File: config.mk
export PLATFORM = ihp-sg13g2
export DESIGN_NAME = spike_event_encoder
export DESIGN_NICKNAME = d
export VERILOG_FILES = /design/src/rtl/spike_event_encoder.sv
export SDC_FILE = /design/constraint.sdc
export NUM_CORES = 1
export LEC_CHECK = 0
export ABC_AREA = 1
export BUFFER_PORTS_ARGS = -buffer_cell sg13g2_buf_2
export CORE_UTILIZATION = 65
export CTS_CLUSTER_SIZE = 7
export DETAILED_ROUTE_END_ITERATION = 8
export PLACE_DENSITY = 0.92
export SLEW_MARGIN = 20
export SYNTH_ARGS = -nofsm -noshare
export SYNTH_HDL_FRONTEND = slang
export SYNTH_SLANG_ARGS = --single-unit
File: constraint.sdc
create_clock -name clk -period 3.7 [get_ports clk]
set_input_delay 0.925 -clock clk [delete_from_list [all_inputs] [get_ports clk]]
set_output_delay 0.925 -clock clk [all_outputs]
set_load 0.01 [all_outputs]
File: src/rtl/spike_event_encoder.sv
// rtl/spike_event_encoder.sv - threshold spike detector with refractory/hysteresis and timestamped event FIFO
//
// Compares the signed fixed-point membrane potential against a threshold and,
// on a detect, queues {timestamp, v_in} in a show-ahead FIFO drained by a
// valid/ready handshake. A refractory timer followed by a hysteresis re-arm
// level stops one excursion above threshold from producing a burst of events.
//
// Ports:
//   clk, rst            clock, asynchronous active-high reset
//   en                  detection/timestamp enable (FSM, rcnt and ts hold when low)
//   v_in                signed membrane potential sample
//   thresh              signed spike threshold (detect when v_in >= thresh)
//   rearm_level         signed re-arm level (re-arm when v_in < rearm_level)
//   clr_count           synchronous clear of spike_count and overflow
//   evt_valid/evt_ready head-of-queue handshake
//   evt_ts, evt_v       registered head entry, zero when the queue is empty
//   spike_count         saturating count of detects
//   overflow            sticky, set when a detect found the queue full without a pop
module spike_event_encoder #(
    parameter int int_width     = 3,
    parameter int frc_width     = 12,
    parameter int TS_WIDTH      = 16,
    parameter int FIFO_DEPTH    = 8,
    parameter int REFRAC_CYCLES = 4
) (
    input  logic                                clk,
    input  logic                                rst,
    input  logic                                en,
    input  logic signed [int_width+frc_width:0] v_in,
    input  logic signed [int_width+frc_width:0] thresh,
    input  logic signed [int_width+frc_width:0] rearm_level,
    input  logic                                clr_count,
    output logic                                evt_valid,
    input  logic                                evt_ready,
    output logic [TS_WIDTH-1:0]                 evt_ts,
    output logic signed [int_width+frc_width:0] evt_v,
    output logic [15:0]                         spike_count,
    output logic                                overflow
);
    localparam int w  = 1 + int_width + frc_width;
    localparam int AW = $clog2(FIFO_DEPTH);
    localparam int RW = (REFRAC_CYCLES > 1) ? $clog2(REFRAC_CYCLES + 1) : 1;
    localparam int EW = TS_WIDTH + w;

    typedef enum logic [1:0] {ARMED, REFRAC, REARM} state_t;

    state_t          state, state_nxt;
    logic [RW-1:0]   rcnt, rcnt_nxt;
    logic [TS_WIDTH-1:0] ts;
    logic            detect;

    logic [EW-1:0]   mem [FIFO_DEPTH];
    logic [AW-1:0]   wr_ptr, rd_ptr, rd_ptr_inc;
    logic [AW:0]     occ, occ_nxt;
    logic [EW-1:0]   head_nxt, push_data;
    logic            full, pop, push_ok, drop;

    always_comb begin
        state_nxt = state;
        rcnt_nxt  = rcnt;
        detect    = 1'b0;
        case (state)
            ARMED: begin
                if (en && (v_in >= thresh)) begin
                    detect = 1'b1;
                    if (REFRAC_CYCLES == 0) begin
                        state_nxt = REARM;
                    end else begin
                        state_nxt = REFRAC;
                        rcnt_nxt  = RW'(REFRAC_CYCLES);
                    end
                end
            end
            REFRAC: begin
                // The decrement that takes rcnt to zero also leaves the state.
                if (en) begin
                    if (rcnt <= RW'(1)) begin
                        state_nxt = REARM;
                        rcnt_nxt  = '0;
                    end else begin
                        rcnt_nxt = rcnt - RW'(1);
                    end
                end
            end
            REARM: begin
                if (en && (v_in < rearm_level)) begin
                    state_nxt = ARMED;
                end
            end
            default: state_nxt = ARMED;
        endcase
    end

    always_ff @(posedge clk or posedge rst) begin
        if (rst) begin
            state <= ARMED;
            rcnt  <= '0;
            ts    <= '0;
        end else begin
            state <= state_nxt;
            rcnt  <= rcnt_nxt;
            if (en) begin
                ts <= ts + TS_WIDTH'(1);
            end
        end
    end

    // A pop frees the slot the push lands in, so a full queue still accepts.
    assign full       = (occ == (AW+1)'(FIFO_DEPTH));
    assign pop        = evt_valid && evt_ready;
    assign push_ok    = detect && (!full || pop);
    assign drop       = detect && full && !pop;
    assign push_data  = {ts, v_in};
    assign rd_ptr_inc = rd_ptr + AW'(1);

    always_comb begin
        occ_nxt = occ;
        case ({push_ok, pop})
            2'b10:   occ_nxt = occ + (AW+1)'(1);
            2'b01:   occ_nxt = occ - (AW+1)'(1);
            default: occ_nxt = occ;
        endcase
    end

    // Head registers only change on a pop or on a push into an empty queue.
    always_comb begin
        head_nxt = {evt_ts, evt_v};
        if (pop) begin
            if (occ == (AW+1)'(1)) begin
                head_nxt = push_ok ? push_data : '0;
            end else begin
                head_nxt = mem[rd_ptr_inc];
            end
        end else if ((occ == '0) && push_ok) begin
            head_nxt = push_data;
        end
    end

    always_ff @(posedge clk) begin
        if (push_ok) begin
            mem[wr_ptr] <= push_data;
        end
    end

    always_ff @(posedge clk or posedge rst) begin
        if (rst) begin
            wr_ptr    <= '0;
            rd_ptr    <= '0;
            occ       <= '0;
            evt_valid <= 1'b0;
            evt_ts    <= '0;
            evt_v     <= '0;
        end else begin
            if (push_ok) begin
                wr_ptr <= wr_ptr + AW'(1);
            end
            if (pop) begin
                rd_ptr <= rd_ptr_inc;
            end
            occ       <= occ_nxt;
            evt_valid <= (occ_nxt != '0);
            {evt_ts, evt_v} <= head_nxt;
        end
    end

    always_ff @(posedge clk or posedge rst) begin
        if (rst) begin
            spike_count <= '0;
            overflow    <= 1'b0;
        end else if (clr_count) begin
            spike_count <= detect ? 16'd1 : 16'd0;
            overflow    <= drop;
        end else begin
            if (detect && (spike_count != 16'hFFFF)) begin
                spike_count <= spike_count + 16'd1;
            end
            if (drop) begin
                overflow <= 1'b1;
            end
        end
    end
endmodule

==> metrics.txt, run 1 <==
crit start category input pin; Metal3 routed WL between 20,000 and 30,000 um; share of layout cells above drive strength 1 0.0888; worst IR drop on VDD about 0.010 V; gr usage total 0.144; critical path arrival around 3.3 ns; slew of the pin with the lowest slew margin 0.581 ns; WS Path Type input pin to flip-flop; mean area per synthesized cell about 16 sq um; Max Freq roughly 320 MHz; post_cts resized 0; core area ~44,000 sq um; first-pass GRT wire length between 100,000 and 150,000 um; setup TNS 0 ns; Die Area 61,400 sq um; maximum clock path buffer count 3; nets between 2k and 2.5k; CTS buffer count just under 60; P per Cell Area between 300 and 400 nW/um^2; Layout area overhead 19.5%; I/O pin cnt 103; Slew Limit Fails 0; register area 16,500 sq um; crit path max fanout 8; footprint of the multi-input gates 11,100 sq um; initial antenna violation count 0; Power Total 13,900 uW; Root Driver buf_8; DRT Metal2 WL 33,700 um; TritonRoute pass-1 iters 5; # H-tree levels 3; # DRC 0; sequential area share after synthesis 0.561; routed length per placed instance 29.3 um; std cell rows between 50 and 60; routed wire length approximately 68,000 um; pins over their fanout limit 0; largest net degree at the start of global routing 9; endpoint type of the worst setup path flip-flop; Initial DRC Count between 1.5k and 2k; post-DP HPWL 46,300 um; Well Taps 0; post-synth cell types 31; post-CTS setup buffers 0; Max-slew headroom 0.768; RSZ-0062 raised after global routing no; minimum clock period 3.10 ns; global placer's final weighted congestion around 0.47; CTS clk-pin slew, worst paths 0.03 ns; Metal4 wire length 7820 um; max cap viols 0; Routed Antenna Nets 0; Synth warnings 1; vias per cell ~6.6; crit share post-route 0.838; status complete, no violations; # fillers 1,565; GRT overflow 0; Final Hold Fails 0; CTS Hold Buffers Added 0; Via Count 15.5k; TritonCTS Sinks 337; Mapped Area 29,500 sq um; Final Skew 0.00971 ns; port bufs a little over 100; required time worst endpoint slightly below 4 ns; DIE HEIGHT 248 um; Final setup viols 0; antenna diode count 0; worst skew pair latency 0.33 ns; leakage 0.836 uW; flops & latches, synth about 340; Min-Delay Path Class flip-flop to flip-flop; CTS tree done; Initial Util 0.668; cells after synthesis 1,839; vias in the first global route between 10k and 15k; die width about 250 um
==> path summary, 6_finish.rpt <==
| check | start | end | slack (ns) | cells after the start |
|---|---|---|---|---|
| min in group asynchronous | rst | evt_v[15] | 0.87 | 2 |
| worst min register to register | mem[5][10] | mem[5][10] | 0.29 | 2 |
| worst max register to register | occ[0] | mem[1][20] | 1.45 | 11 |
| max in group asynchronous | rst | evt_ts[2] | 2.00 | 5 |
| worst max-delay path | v_in[3] | mem[1][20] | 0.60 | 20 |
| worst min-delay path | mem[5][10] | mem[5][10] | 0.29 | 2 |
==> synthesized netlist by cell type (all sizes together) <==
cell type	count	area, sq um
o21ai	340	3080
nand2b	10	90.7
inv	83	466
nand3	101	916
xor2	2	29.0
nor2b	12	116
nor2	52	399
nand2	517	3790
dfrbpq	337	16500
a21o	25	318
a221oi	2	29.0
and2	30	272
a22oi	94	1020
nand3b	1	12.7
xnor2	19	276
a21oi	20	192
nand4	30	327
nor4	5	54.4
buf	145	1390
tiehi	1	7.26
nor3	13	154
==> critical path, stage by stage <==
cell,delay [ns]
buf_2,0.08
inv_1,0.08
a22oi_1,0.12
nand2_1,0.07
nand2_1,0.05
nand2_1,0.06
nand2_1,0.04
nand2_1,0.05
nand2_1,0.04
nand2_1,0.05
nand2_1,0.07
nand2_2,0.07
nand2_1,0.06
nand4_1,0.33
inv_2,0.10
buf_1,0.18
nand3_1,0.24
buf_1,0.19
buf_1,0.20
o21ai_1,0.26
==> area by class of cell <==
type | count | area share
clock inverter | 1 | 0.000155
sequential | 337 | 0.469
clock buffer | 66 | 0.0795
multi-input combinational | 1273 | 0.315
tie | 256 | 0.0528
timing repair buffer | 314 | 0.0707
inverter | 83 | 0.0132
==> cells by family after synthesis <==
group                     count (synthesis)  share of synthesized area
xor gates and xnor gates                 21                     0.0104
DFF                                     337                      0.561
buffers and inverters                   228                     0.0629
other                                     1                   0.000246
AOI/OAI and AO/OA                       481                      0.158
and+or+nand+nor                         771                      0.208
==> layout by cell type (no fill, tap or decap), types with 57 or more instances in the layout <==
cell type and n:
buf_2 108, nand3_1 101, inv_1 78, tiehi 256, buf_16 57, dfrbpq_1 337
a22oi_1 94, buf_1 204, nand2_1 507, o21ai_1 340
==> report_power, final <==
group          total (uW)  internal (uW)  switching [uW]
combinational        3050           1090            1960
sequential           7310           6760             544
clock                3560           2400            1160
==> layer usage <==
metal   up-vias  share of wire  GRT usage
Metal5        -         0.0038   0.000226
Metal4       49           0.11     0.0239
Metal3     1101           0.39      0.193
Metal2     7138           0.49      0.380
Metal1     7178              -          -
==> through the flow <==
| stage | hold slack [ns] | instances | util | setup slack [ns] | cell area (sq um) |
|---|---|---|---|---|---|
| 2_1_floorplan | 0.268 | 2094 | - | 1.16 | 31300 |
| 3_3_place_gp | 0.277 | 2261 | 0.734 | 0.600 | 32400 |
| 3_5_place_dp | 0.281 | 2263 | 0.735 | 0.382 | 32400 |
| 4_1_cts | 0.290 | 2330 | 0.798 | 0.697 | 35200 |
| 5_1_grt | 0.298 | 2330 | 0.798 | 0.451 | 35200 |
| 6_report | 0.287 | 2330 | 0.798 | 0.600 | 35200 |
==> registers in the layout, indices dropped and copies added (netlist names) <==
name and flops:
mem 256, evt_ts 16, evt_v 16, spike_count 16
ts 16, occ 4, rcnt 3, rd_ptr 3
wr_ptr 3, state 2, evt_valid 1, overflow 1
Power figures use the tool's default switching activity.
==> run 2: changes to the inputs <==
--- a/config.mk
+++ b/config.mk
@@ -5,12 +5,12 @@
 export SDC_FILE = /design/constraint.sdc
 export NUM_CORES = 1
 export LEC_CHECK = 0
-export ABC_AREA = 1
+export ABC_AREA = 0
 export BUFFER_PORTS_ARGS = -buffer_cell sg13g2_buf_2
-export CORE_UTILIZATION = 65
+export CORE_UTILIZATION = 54
 export CTS_CLUSTER_SIZE = 7
 export DETAILED_ROUTE_END_ITERATION = 8
-export PLACE_DENSITY = 0.92
+export PLACE_DENSITY = 0.82
 export SLEW_MARGIN = 20
 export SYNTH_ARGS = -nofsm -noshare
 export SYNTH_HDL_FRONTEND = slang
==> constraint.sdc (replaced) <==
create_clock -name clk -period 2.6 [get_ports clk]
set_input_delay 0.65 -clock clk [delete_from_list [all_inputs] [get_ports clk]]
set_output_delay 0.65 -clock clk [all_outputs]
set_load 0.01 [all_outputs]
==> metrics.txt, run 2 <==
vias per cell 6.48; Mapped Area 30,300 sq um; Slew Limit Fails 0; std cell rows 62; TritonCTS Sinks 337; initial antenna violation count 0; vias in the first global route 12.2k; reg2reg end evt_ts[5]; Die Area 73,800 sq um; flops & latches, synth 337; CTS tree done; combinational power share 0.239; cells after synthesis 1,303; # H-tree levels 3; worst-case reg-to-reg path depth 7; gr usage total 0.102; NetSw 4260 uW; nets around 1.8k; Max-slew headroom 0.756; slew of the pin with the lowest slew margin 0.611 ns; critical path arrival 2.49 ns; mean area per synthesized cell around 23 sq um; Sw Share 0.217; status complete, no violations; crit path max fanout 8; global placer's final weighted congestion 0.464; I/O pin cnt 103; post-CTS setup buffers 0; post_cts resized 0; most common flop cell mapped by yosys dfrbpq_1; Critical path destination mem[3][15]; Final Skew 0.00690 ns; antenna diode count 0; Final Hold Fails 0; required time worst endpoint 2.81 ns; maximum clock path buffer count 3; Root Driver buf_8; # fillers 2,391; Synth warnings 1; Initial DRC Count 572; pins over their fanout limit 0; crit start category input pin; port bufs 102; Top reg by flops mem; setup TNS 0 ns; post-synth cell types 35; max reg flops 256; R2R Path Start rd_ptr[0]; Synth top area share 0.546; Routed Antenna Nets 0; Worst path slowest cell nor4_1; hold slack around 0.29 ns; Well Taps 0; Layout area overhead 19.5%; CP Depth 11; routed wire length 57,900 um; Top delay family on crit path simple AND/OR/NAND/NOR gates; first-pass GRT wire length 88,900 um; Register-to-Register Setup Slack 0.56 ns; TritonRoute pass-1 iters 5; Final setup viols 0; Yosys top cell by area dfrbpq_1; CTS buffer count 58; endpoint type of the worst setup path flip-flop; CTS clk-pin slew, worst paths 0.02 ns; crit share post-route 0.877; worst skew pair latency 0.33 ns; WS Path Type input pin to flip-flop; most frequent cells in the layout 337 x dfrbpq_1, 302 x mux2_1, 256 x tiehi; non-filler cells, final about 1.8k; Initial Util 0.547; Via Count 11.5k; Crit path top cell by count buf_1; RSZ-0062 raised after global routing no; dpl cells 1,704; GRT overflow 0; top cells by count, synth 337 x dfrbpq_1, 302 x mux2_1, 104 x buf_1; Critical Path Max Stage Delay between 0.2 and 0.3 ns; CP Cell Sequence buf_2 -> xor2_1 -> nor4_1 -> a221oi_1 -> or2_1 -> nand3_1 -> buf_1 -> nand4_1 -> buf_1 -> buf_1 -> mux2_1; Seq pwr share 0.504; Power Total 19,600 uW; # DRC 0; crit path buf inv count 4; Int Power 15,300 uW; Min-Delay Path Class flip-flop to flip-flop; DIE HEIGHT around 270 um; post-DP HPWL around 43,000 um; max cap viols 0; CTS Hold Buffers Added 0; die width 272 um; commonest non-fill, non-tap cell in the layout dfrbpq_1; top cells by area, synth dfrbpq_1 55%, mux2_1 18%, mux4_1 8.1%; largest net degree at the start of global routing 9; cell with the most instances after synthesis dfrbpq_1; routed length per placed instance 32.7 um; minimum clock period 2.28 ns; clock share of power 0.257; leakage 1.48 uW; P per Cell Area approximately 540 nW/um^2; worst IR drop on VDD about 0.012 V; Crit. Startpoint v_in[8]; Max Freq 439 MHz; sequential area share after synthesis 0.546; share of layout cells above drive strength 1 0.119; core area 55,300 sq um
[run 2: changes by cell type after synthesis, sizes merged, moves of 31 or more]
cell | before | now
a21oi | 20 | 51
a221oi | 2 | 72
a22oi | 94 | 6
inv | 83 | 32
mux2 | 0 | 302
mux4 | 0 | 64
nand2 | 517 | 56
nand3 | 101 | 23
o21ai | 340 | 21
[run 2: worst reg2reg max path, stage by stage (launching register included)]
cell and delay [ns]:
dfrbpq_1 0.34, buf_1 0.30, buf_2 0.25, buf_1 0.36, mux4_1 0.34, mux2_1 0.15
a21oi_1 0.09, a221oi_1 0.08
[run 2: layer usage]
| layer | part of all wire | wire (um) | vias to the layer above | global-route usage |
|---|---|---|---|---|
| Metal5 | 0 | 0 | - | 0 |
| Metal4 | 0.030 | 1720 | 0 | 0.000873 |
| Metal3 | 0.46 | 26600 | 304 | 0.169 |
| Metal1 | - | - | 5792 | - |
| Metal2 | 0.51 | 29600 | 5383 | 0.247 |
[run 2: through the flow]
| step | setup WS, ns | cell area, sq um | utilization |
|---|---|---|---|
| 5_1_grt | 0.194 | 36200 | 0.653 |
| 4_1_cts | 0.389 | 36200 | 0.653 |
| 3_3_place_gp | 0.109 | 33400 | 0.603 |
| 2_1_floorplan | 0.338 | 32100 | - |
| 6_report | 0.320 | 36200 | 0.653 |
| 3_5_place_dp | 0.0322 | 33400 | 0.603 |
[run 2: layout make-up]
class,instances,area (sq um),area share
flip-flops and latches,337,16500,0.457
multi-input cells,794,12400,0.343
clock buffers,66,2800,0.0774
repair buffers,285,2410,0.0667
tie cells,256,1860,0.0514
inverters,32,174,0.00482
clock inverters,1,5.44,0.000151
[run 2: worst min-delay path by stage]
stage / start / end / slack (ns) / cells past startpoint
finish: overflow / overflow / 0.29 / 2
global route: overflow / overflow / 0.30 / 2
CTS: overflow / overflow / 0.29 / 2
detailed placement: overflow / overflow / 0.28 / 2
global placement: rd_ptr[2] / rd_ptr[2] / 0.28 / 1
floorplan: rd_ptr[2] / rd_ptr[2] / 0.27 / 1
[run 2: cells by family (layout without fill, tap and decap cells)]
| logic type | Yosys count | count (layout) | synth area share |
|---|---|---|---|
| AOI/OAI and AO/OA | 154 | 154 | 0.0600 |
| xor gates and xnor gates | 31 | 31 | 0.0149 |
| buffers and inverters | 171 | 384 | 0.0440 |
| DFF | 337 | 337 | 0.546 |
| muxes | 366 | 366 | 0.262 |
| other | 1 | 256 | 0.000240 |
| and+or+nand+nor | 243 | 243 | 0.0735 |
[run 2: power groups by stage]
stage	registers, uW	logic [uW]	clock network (uW)
2_1_floorplan	9660	3650	0
3_3_place_gp	9880	4530	0
3_5_place_dp	9930	4630	0
4_1_cts	9890	4680	5040
5_1_grt	10000	5010	5230
6_report	9880	4680	5040
